$ cat src/rtl/write_buffer_ctrl_if.sv
// Producer / RAM / read-side signal bundle for the write buffer controller.
interface write_buffer_ctrl_if #(
    parameter int unsigned width      = 7,
    parameter int unsigned addr_width = 4
);
    logic [width:0]        data_in;
    logic                  WriteReq;
    logic                  WriteAck;
    logic                  ReadDone;
    logic [width:0]        ram_data;
    logic [addr_width-1:0] ram_addr;
    logic                  ram_we;
    logic                  Full;
    logic                  Empty;
    logic [addr_width:0]   count;

    // Environment side: producer, read side and RAM observer
    modport master (
        output data_in, WriteReq, ReadDone,
        input  WriteAck, ram_data, ram_addr, ram_we, Full, Empty, count
    );

    // Controller side
    modport slave (
        input  data_in, WriteReq, ReadDone,
        output WriteAck, ram_data, ram_addr, ram_we, Full, Empty, count
    );
endinterface

$ cat src/rtl/write_buffer_ctrl.sv
// Write-side FIFO controller: four-phase producer handshake into a buffer
// register, one-cycle RAM commit, write pointer and occupancy tracking.
module write_buffer_ctrl #(
    parameter int unsigned width      = 7,
    parameter int unsigned addr_width = 4
) (
    input  logic                clk,
    input  logic                Clear,
    write_buffer_ctrl_if.slave  bus
);
    localparam int unsigned DATA_W = width + 1;
    localparam int unsigned CNT_W  = addr_width + 1;
    localparam int unsigned DEPTH  = 2 ** addr_width;

    typedef enum logic [1:0] {
        IDLE  = 2'd0,
        WRITE = 2'd1,
        ACK   = 2'd2
    } state_t;

    state_t                state_q, state_d;
    logic [DATA_W-1:0]     buf_q, buf_d;
    logic [addr_width-1:0] wptr_q, wptr_d;
    logic [CNT_W-1:0]      count_q, count_d;
    logic                  full_c;
    logic                  inc_c;
    logic                  dec_c;

    assign full_c = (count_q == CNT_W'(DEPTH));

    // State, buffer and pointer registers; Clear wipes everything at once
    always_ff @(posedge clk or posedge Clear) begin
        if (Clear) begin
            state_q <= IDLE;
            buf_q   <= '0;
            wptr_q  <= '0;
            count_q <= '0;
        end else begin
            state_q <= state_d;
            buf_q   <= buf_d;
            wptr_q  <= wptr_d;
            count_q <= count_d;
        end
    end

    // Handshake sequencing: accept only when not full, commit for one cycle
    always_comb begin
        state_d = state_q;
        buf_d   = buf_q;
        wptr_d  = wptr_q;
        inc_c   = 1'b0;
        case (state_q)
            IDLE: begin
                if (bus.WriteReq && !full_c) begin
                    buf_d   = bus.data_in;
                    state_d = WRITE;
                end
            end
            WRITE: begin
                wptr_d  = addr_width'(wptr_q + 1'b1);
                inc_c   = 1'b1;
                state_d = ACK;
            end
            ACK: begin
                if (!bus.WriteReq) begin
                    state_d = IDLE;
                end
            end
            default: begin
                state_d = IDLE;
            end
        endcase
    end

    // Occupancy: a commit and a consume in the same cycle cancel out
    always_comb begin
        dec_c   = bus.ReadDone && (count_q != '0);
        count_d = count_q;
        if (inc_c && !dec_c) begin
            count_d = CNT_W'(count_q + 1'b1);
        end else if (dec_c && !inc_c) begin
            count_d = CNT_W'(count_q - 1'b1);
        end
    end

    assign bus.ram_we   = (state_q == WRITE);
    assign bus.WriteAck = (state_q == ACK);
    assign bus.ram_data = buf_q;
    assign bus.ram_addr = wptr_q;
    assign bus.count    = count_q;
    assign bus.Full     = full_c;
    assign bus.Empty    = (count_q == '0);
endmodule
$ cat src/flat_wrapper.sv
// flat-port wrapper written by rule: the top's interface ports become plain ports
module write_buffer_ctrl_flat 
#(
    parameter int unsigned width      = 7,
    parameter int unsigned addr_width = 4
)
  (clk, Clear, bus_data_in, bus_WriteReq, bus_ReadDone, bus_WriteAck, bus_ram_data, bus_ram_addr, bus_ram_we, bus_Full, bus_Empty, bus_count);
  write_buffer_ctrl_if #(.width(width), .addr_width(addr_width)) bus_i ();
  input  logic clk;
  input  logic Clear;
  input wire logic [$bits(bus_i.data_in)-1:0] bus_data_in;
  input wire logic [$bits(bus_i.WriteReq)-1:0] bus_WriteReq;
  input wire logic [$bits(bus_i.ReadDone)-1:0] bus_ReadDone;
  output wire logic [$bits(bus_i.WriteAck)-1:0] bus_WriteAck;
  output wire logic [$bits(bus_i.ram_data)-1:0] bus_ram_data;
  output wire logic [$bits(bus_i.ram_addr)-1:0] bus_ram_addr;
  output wire logic [$bits(bus_i.ram_we)-1:0] bus_ram_we;
  output wire logic [$bits(bus_i.Full)-1:0] bus_Full;
  output wire logic [$bits(bus_i.Empty)-1:0] bus_Empty;
  output wire logic [$bits(bus_i.count)-1:0] bus_count;
  assign bus_i.data_in = bus_data_in;
  assign bus_i.WriteReq = bus_WriteReq;
  assign bus_i.ReadDone = bus_ReadDone;
  assign bus_WriteAck = bus_i.WriteAck;
  assign bus_ram_data = bus_i.ram_data;
  assign bus_ram_addr = bus_i.ram_addr;
  assign bus_ram_we = bus_i.ram_we;
  assign bus_Full = bus_i.Full;
  assign bus_Empty = bus_i.Empty;
  assign bus_count = bus_i.count;
  write_buffer_ctrl #(.width(width), .addr_width(addr_width)) u_core (.clk(clk), .Clear(Clear), .bus(bus_i));
endmodule
$ cat config.mk
export PLATFORM = ihp-sg13g2
export DESIGN_NAME = write_buffer_ctrl_flat
export DESIGN_NICKNAME = d
export VERILOG_FILES = /design/src/rtl/write_buffer_ctrl_if.sv /design/src/rtl/write_buffer_ctrl.sv /design/src/flat_wrapper.sv
export SDC_FILE = /design/constraint.sdc
export NUM_CORES = 1
export LEC_CHECK = 0
export BUFFER_PORTS_ARGS = -buffer_cell sg13g2_buf_4
export CAP_MARGIN = 20
export CELL_PAD_IN_SITES_DETAIL_PLACEMENT = 1
export CELL_PAD_IN_SITES_GLOBAL_PLACEMENT = 2
export CORE_MARGIN = 30
export CORE_UTILIZATION = 35
export CTS_CLUSTER_SIZE = 8
export DETAILED_ROUTE_END_ITERATION = 10
export PLACE_DENSITY_LB_ADDON = 0.15
export SLEW_MARGIN = 30
export SYNTH_ARGS = -nofsm -noshare
export SYNTH_HDL_FRONTEND = slang
export SYNTH_SLANG_ARGS = --single-unit
export TNS_END_PERCENT = 1
$ cat constraint.sdc
create_clock -name clk -period 3 [get_ports clk]
set_clock_uncertainty 0.1 [all_clocks]
set_input_delay 0.6 -clock clk [delete_from_list [all_inputs] [get_ports clk]]
set_output_delay 0.6 -clock clk [all_outputs]
set_load 0.01 [all_outputs]
==> results of run 1 <==
-- power breakdown --
part	total, mW	internal, mW	switching, mW
logic	0.369	0.220	0.149
clock network	0.0869	0.0341	0.0526
registers	0.585	0.515	0.0702
total	1.04	0.769	0.272
-- flip-flops by register name, summed over array words and instances, names as in the netlist --
register / count
u_core.bus.ram_data: 8
u_core.bus.count: 5
u_core.bus.ram_addr: 4
u_core.state_q: 2
-- cells by family after synthesis --
family / count (synthesis)
XOR/XNOR: 8
flip-flops: 19
AO/OA/AOI/OAI: 7
multiplexers: 8
buffers and inverters: 9
AND/OR/NAND/NOR: 23
-- per-stage QoR --
stage / cells / worst slack (ps) / instance area, µm²
2_1_floorplan: 74 / 1726 / 1579
3_3_place_gp: 108 / 1543 / 2039
3_5_place_dp: 108 / 1520 / 2039
4_1_cts: 114 / 1323 / 2090
5_1_grt: 114 / 1273 / 2090
6_report: 114 / 1366 / 2090
-- cells in the mapped netlist, types with 2 or more instances --
library cell	n	area share (%)
a21o_1	2	1.6
dfrbpq_1	19	59
inv_1	6	2.1
mux2_1	8	9.2
nand2_1	3	1.4
nand2b_1	2	1.1
nand3_1	3	1.7
nand3b_1	2	1.6
nand4_1	2	1.4
nor2_1	3	1.4
nor2b_1	2	1.1
nor3_1	2	1.1
nor4_2	2	2.8
o21ai_1	2	1.1
xnor2_1	8	7.4
-- metal layers --
layer / global-route usage (%) / up-vias / share of wire, %
Metal1: - / 348 / -
Metal2: 7.478 / 284 / 57
Metal3: 4.944 / 2 / 43
Metal4: 0 / 0 / 0.12
Metal5: 0 / - / 0
-- worst max-delay path by stage --
stage                             start                     end  slack [ps]  cells past startpoint
floorplan           u_core.bus.count[0]               bus_Empty        1730                      3
global placement           bus_WriteReq  u_core.bus.ram_data[7]        1540                      4
detailed placement         bus_WriteReq  u_core.bus.ram_data[5]        1520                      4
CTS                   u_core.state_q[1]              bus_ram_we        1320                      3
global route          u_core.state_q[1]              bus_ram_we        1270                      3
finish                u_core.state_q[1]              bus_ram_we        1370                      3
-- final cells by class --
cell class / instances / area (µm²) / area share (%)
Sequential cell: 19 / 930.8 / 44.53
Multi-Input combinational cell: 46 / 575.2 / 27.52
Timing Repair Buffer: 36 / 493.5 / 23.61
Clock buffer: 5 / 45.36 / 2.170
Inverter: 7 / 39.92 / 1.910
Clock inverter: 1 / 5.443 / 0.2604
-- placed cells by master (no fill, tap or decap) --
cell      netlist  layout
inv_1           6       7
nor3_1          2       2
nand3_1         3       3
xnor2_1         8       8
buf_4           0      32
nor4_1          1       1
mux2_1          8       8
nand2b_1        2       2
buf_2           1       5
nor4_2          2       2
buf_1           0       4
inv_2           1       1
a22oi_1         1       1
nor2_1          3       3
a221oi_1        1       1
nand3b_1        2       2
nor2b_1         2       2
a21o_1          2       2
dfrbpq_1       19      19
a21oi_1         1       1
o21ai_1         2       2
and2_1          1       1
nand2_1         3       3
nand4_1         2       2
-- worst register-to-register path, delay by kind of cell (launching register included) --
family	cells	stage delay [ps]
muxes	1	190
buffers and inverters	1	180
and+or+nand+nor	3	460
DFF	1	240
==> out/metrics.yaml, run 1 <==
drt_iter0_drc: 26
n_fill_cell: 276
fin_setup_tns_ps: 0
die_area_mm2: 0.01617
max_freq_mhz: 612.1
num_vias: 634
wl_per_cell_um: 29.90
synth_flop_cell: "dfrbpq_1"
hold_slack_ps: 189.4
layout_min_cycle_time_ps: 1634
grt_pass1_vias: 701
io_buffers: 32
die_h_um: 127.2
timing.final.crit_share_pct: 54.45
die_w_um: 127.2
critPathBufInv: 2
worst_ir_drop_vdd_mv: 2.935
rows: 17
max-cap-violations: 0
hold_path_depth: 1
holdCritPathClass: "reg -> reg"
maxSlewViolCount: 0
syn_area_mm2: 0.001579
tightest_slew_ps: 283.6
path_cells: "nand2b_1 -> inv_2 -> buf_4"
synth-xor-area-share_pct: 7.356
post_cts_resized: 0
end_kind: "output port"
clock_latency_ps: 190
yosysUniqueCellTypes: 23
r2r-start: "u_core.bus.count[2]"
crit_type: "reg -> out"
avgSynthCellArea_um2: 21.33
synth-compound-area-share_pct: 4.940
power.leakage_nw: 142.3
synth_comb_area_leader: "simple AND/OR/NAND/NOR gates"
wl_metal2_um: 1927
hpwl_um: 2864
ys_warn_count: 1
nets: 127
area_delta_synth_final_pct: 32.41
rsz0062_at_grt: "false"
cts_tree: "built"
numCtsBuffers: 5
whs_endpoint: "u_core.bus.ram_addr[3]"
synth_nets: 86
gr-usage-all-layers_pct: 3.036
yosysSeqAreaShare_pct: 58.97
drive_gt1_share_pct: 35.09
min-delay-start: "u_core.bus.ram_addr[3]"
antennaDiodeCount: 0
drc: 0
ios: 33
muxShareOfSynthArea_pct: 9.196
cts_setup_buffers: 0
wl_um: 3409
grt_max_degree: 9
ys_ff_latch: 19
cts_buffer_depth: 2
design_power_total_mw: 1.041
root_buffer: "buf_2"
coreArea_mm2: 0.004287
hold_violations: 0
final_util_pct: 48.75
status: "finished clean"
dr.pass1.iters: 4
required_ps: 2300
slew_headroom_pct: 88.69
place.gp.congestion: 0.4916
clkTransAtPathRegs_ps: 50
slowest_delay_ps: 270
postCtsHoldBufs: 0
synthCells: 74
ant_nets: 0
synth-simple-area-share_pct: 14.94
grt_pass1_wl_um: 5155
wl_metal4_um: 4
clkSinkCount: 19
grt_remaining_overflow: 0
start_util_pct: 36.82
r2r_slack_ps: 1710
critPathTopFamily: "buffers and inverters"
finalSetupViolations: 0
rr_endpoint: "u_core.bus.ram_data[0]"
critPathArrivalTime_ps: 930
drv_fanout: 0
cp_slowest_cell: "nand2b_1"
htree_num_levels: 2
r2r_cells: 5
worst-path-max-fanout: 8
start_kind: "flop"
powerDensity_mw_per_mm2: 498.0
antenna_found_initial: 0
wl_metal3_um: 1476
via_per_inst: 5.561
tap_cells: 0
Note: power is estimated with default switching activity, not from simulation.
==> run 2: changes to the inputs <==
- CORE_UTILIZATION: 35 -> 30
- clock period: 3 -> 1.4 ns (I/O delays scaled with it)
==> run 2 against run 1 <==
  * Combinational power up 120%
  * Sequential power grew 110%
  * Final area up 1.8%
  * Final cell count up 0.88%
  * Critical endpoint is now bus_Empty
  * Routed wire length is 3.9% higher
  * Largest power group unchanged
  * First-iteration DRC count rose by 12%
==> out/metrics.yaml, run 2 (synthesis gave the netlist of run 1 again) <==
clockPowerShare_pct: 11.1
rr_endpoint: "u_core.bus.ram_data[0]"
final_cell_count_no_fill: 115
comb_power_share_pct: 34.6
rows: 19
nets: 128
die_area_mm2: 0.01757
cp-endpoint: "bus_Empty"
maxSlewViolCount: 0
layout_min_cycle_time_ps: 1276
finalSetupViolations: 0
place_inst: 109
antennaDiodeCount: 0
power.leakage_nw: 194.3
worst_ir_drop_vdd_mv: 6.871
tightest_slew_ps: 263.8
post_cts_resized: 0
io_buffers: 32
grt_pass1_vias: 731
ant_nets: 0
drive_gt1_share_pct: 36.52
grt_max_degree: 9
max-cap-violations: 0
clock_latency_ps: 180
clkTransAtPathRegs_ps: 40
largest_reg_flops: 8
r2r_cells: 5
htree_num_levels: 2
holdCritPathClass: "in -> reg"
p_sw_share_pct: 25.68
ios: 33
required_ps: 1020
hold_violations: 0
start_kind: "flop"
area_delta_synth_final_pct: 34.83
design_power_total_mw: 2.310
coreArea_mm2: 0.005171
cts_setup_buffers: 0
clkSinkCount: 19
cts_buffer_depth: 2
root_buffer: "buf_4"
final_common_cell: "buf_4"
antenna_found_initial: 0
via_per_inst: 5.565
postCtsHoldBufs: 0
rsz0062_at_grt: "false"
dr.pass1.iters: 3
end_kind: "output port"
n_fill_cell: 352
worst-path-max-fanout: 5
hpwl_um: 2932
gr-usage-all-layers_pct: 2.870
start_util_pct: 30.53
crit_type: "reg -> out"
crit_start: "u_core.bus.count[2]"
r2r-start: "u_core.bus.count[1]"
die_w_um: 132.5
wl_per_cell_um: 30.81
sequentialPowerShare_pct: 54.3
fin_setup_tns_ps: 0
place.gp.congestion: 0.5032
p_sw_uw: 593.2
drv_fanout: 0
r2r_slack_ps: 160
num_vias: 640
grt_pass1_wl_um: 5212
wl_um: 3543
drt_iter0_drc: 29
final_cell_mix: "buf_4, dfrbpq_1, mux2_1, xnor2_1, inv_1"
drc: 0
critPathArrivalTime_ps: 900
timing.final.crit_share_pct: 91.12
cts_tree: "built"
die_h_um: 132.5
intPower_mw: 1.717
status: "finished clean"
numCtsBuffers: 5
max_freq_mhz: 783.9
slew_headroom_pct: 89.48
tap_cells: 0
powerDensity_mw_per_mm2: 1085
grt_remaining_overflow: 0
[run 2: final cells by class]
type	instances	area [µm²]	share of cell area, %
flip-flops and latches	19	930.8	43.73
multi-input cells	46	575.2	27.02
repair buffers	37	504.4	23.70
clock buffers	5	72.58	3.410
inverters	7	39.92	1.876
clock inverters	1	5.443	0.2558
[run 2: worst min path at each step]
stage                                      start                     end  slack, ps  cells after the start
after floorplan           u_core.bus.ram_addr[3]  u_core.bus.ram_addr[3]        190                      1
after global placement    u_core.bus.ram_addr[3]  u_core.bus.ram_addr[3]        170                      1
after detailed placement  u_core.bus.ram_addr[3]  u_core.bus.ram_addr[3]        180                      1
after CTS                         bus_data_in[4]  u_core.bus.ram_data[4]        180                      2
after global routing              bus_data_in[4]  u_core.bus.ram_data[4]        170                      2
final                             bus_data_in[4]  u_core.bus.ram_data[4]        180                      2
[run 2: worst max-delay path: stages, from the launching register on]
cell	delay (ps)
dfrbpq_1	230
nor4_2	170
nand2b_1	160
inv_1	60
buf_4	100
[run 2: per-stage QoR]
| stage | worst slack, ps | hold slack [ps] | util, % | instance area [µm²] |
|---|---|---|---|---|
| floorplan | 316.4 | 185.7 | - | 1579 |
| global placement | 224.8 | 174.5 | 39.65 | 2050 |
| detailed placement | 165.5 | 179.7 | 39.65 | 2050 |
| CTS | 100.5 | 177.3 | 41.16 | 2128 |
| global route | 32.62 | 167.9 | 41.16 | 2128 |
| finish | 124.3 | 182.7 | 41.16 | 2128 |
[run 2: power by group through the flow]
stage | registers (mW) | logic (mW) | clock network [mW]
floorplan | 1.29 | 0.344 | 0
finish | 1.25 | 0.799 | 0.258
CTS | 1.26 | 0.836 | 0.265
detailed placement | 1.27 | 0.826 | 0
global placement | 1.26 | 0.821 | 0
global route | 1.28 | 0.884 | 0.285
[run 2: routing by layer]
| layer | vias up | wire length, µm | part of all wire [%] | global-route usage, % |
|---|---|---|---|---|
| Metal1 | 348 | - | - | - |
| Metal2 | 292 | 1981 | 56 | 7.248 |
| Metal3 | 0 | 1562 | 44 | 4.545 |
| Metal4 | 0 | 0 | 0 | 0 |
| Metal5 | - | 0 | 0 | 0 |
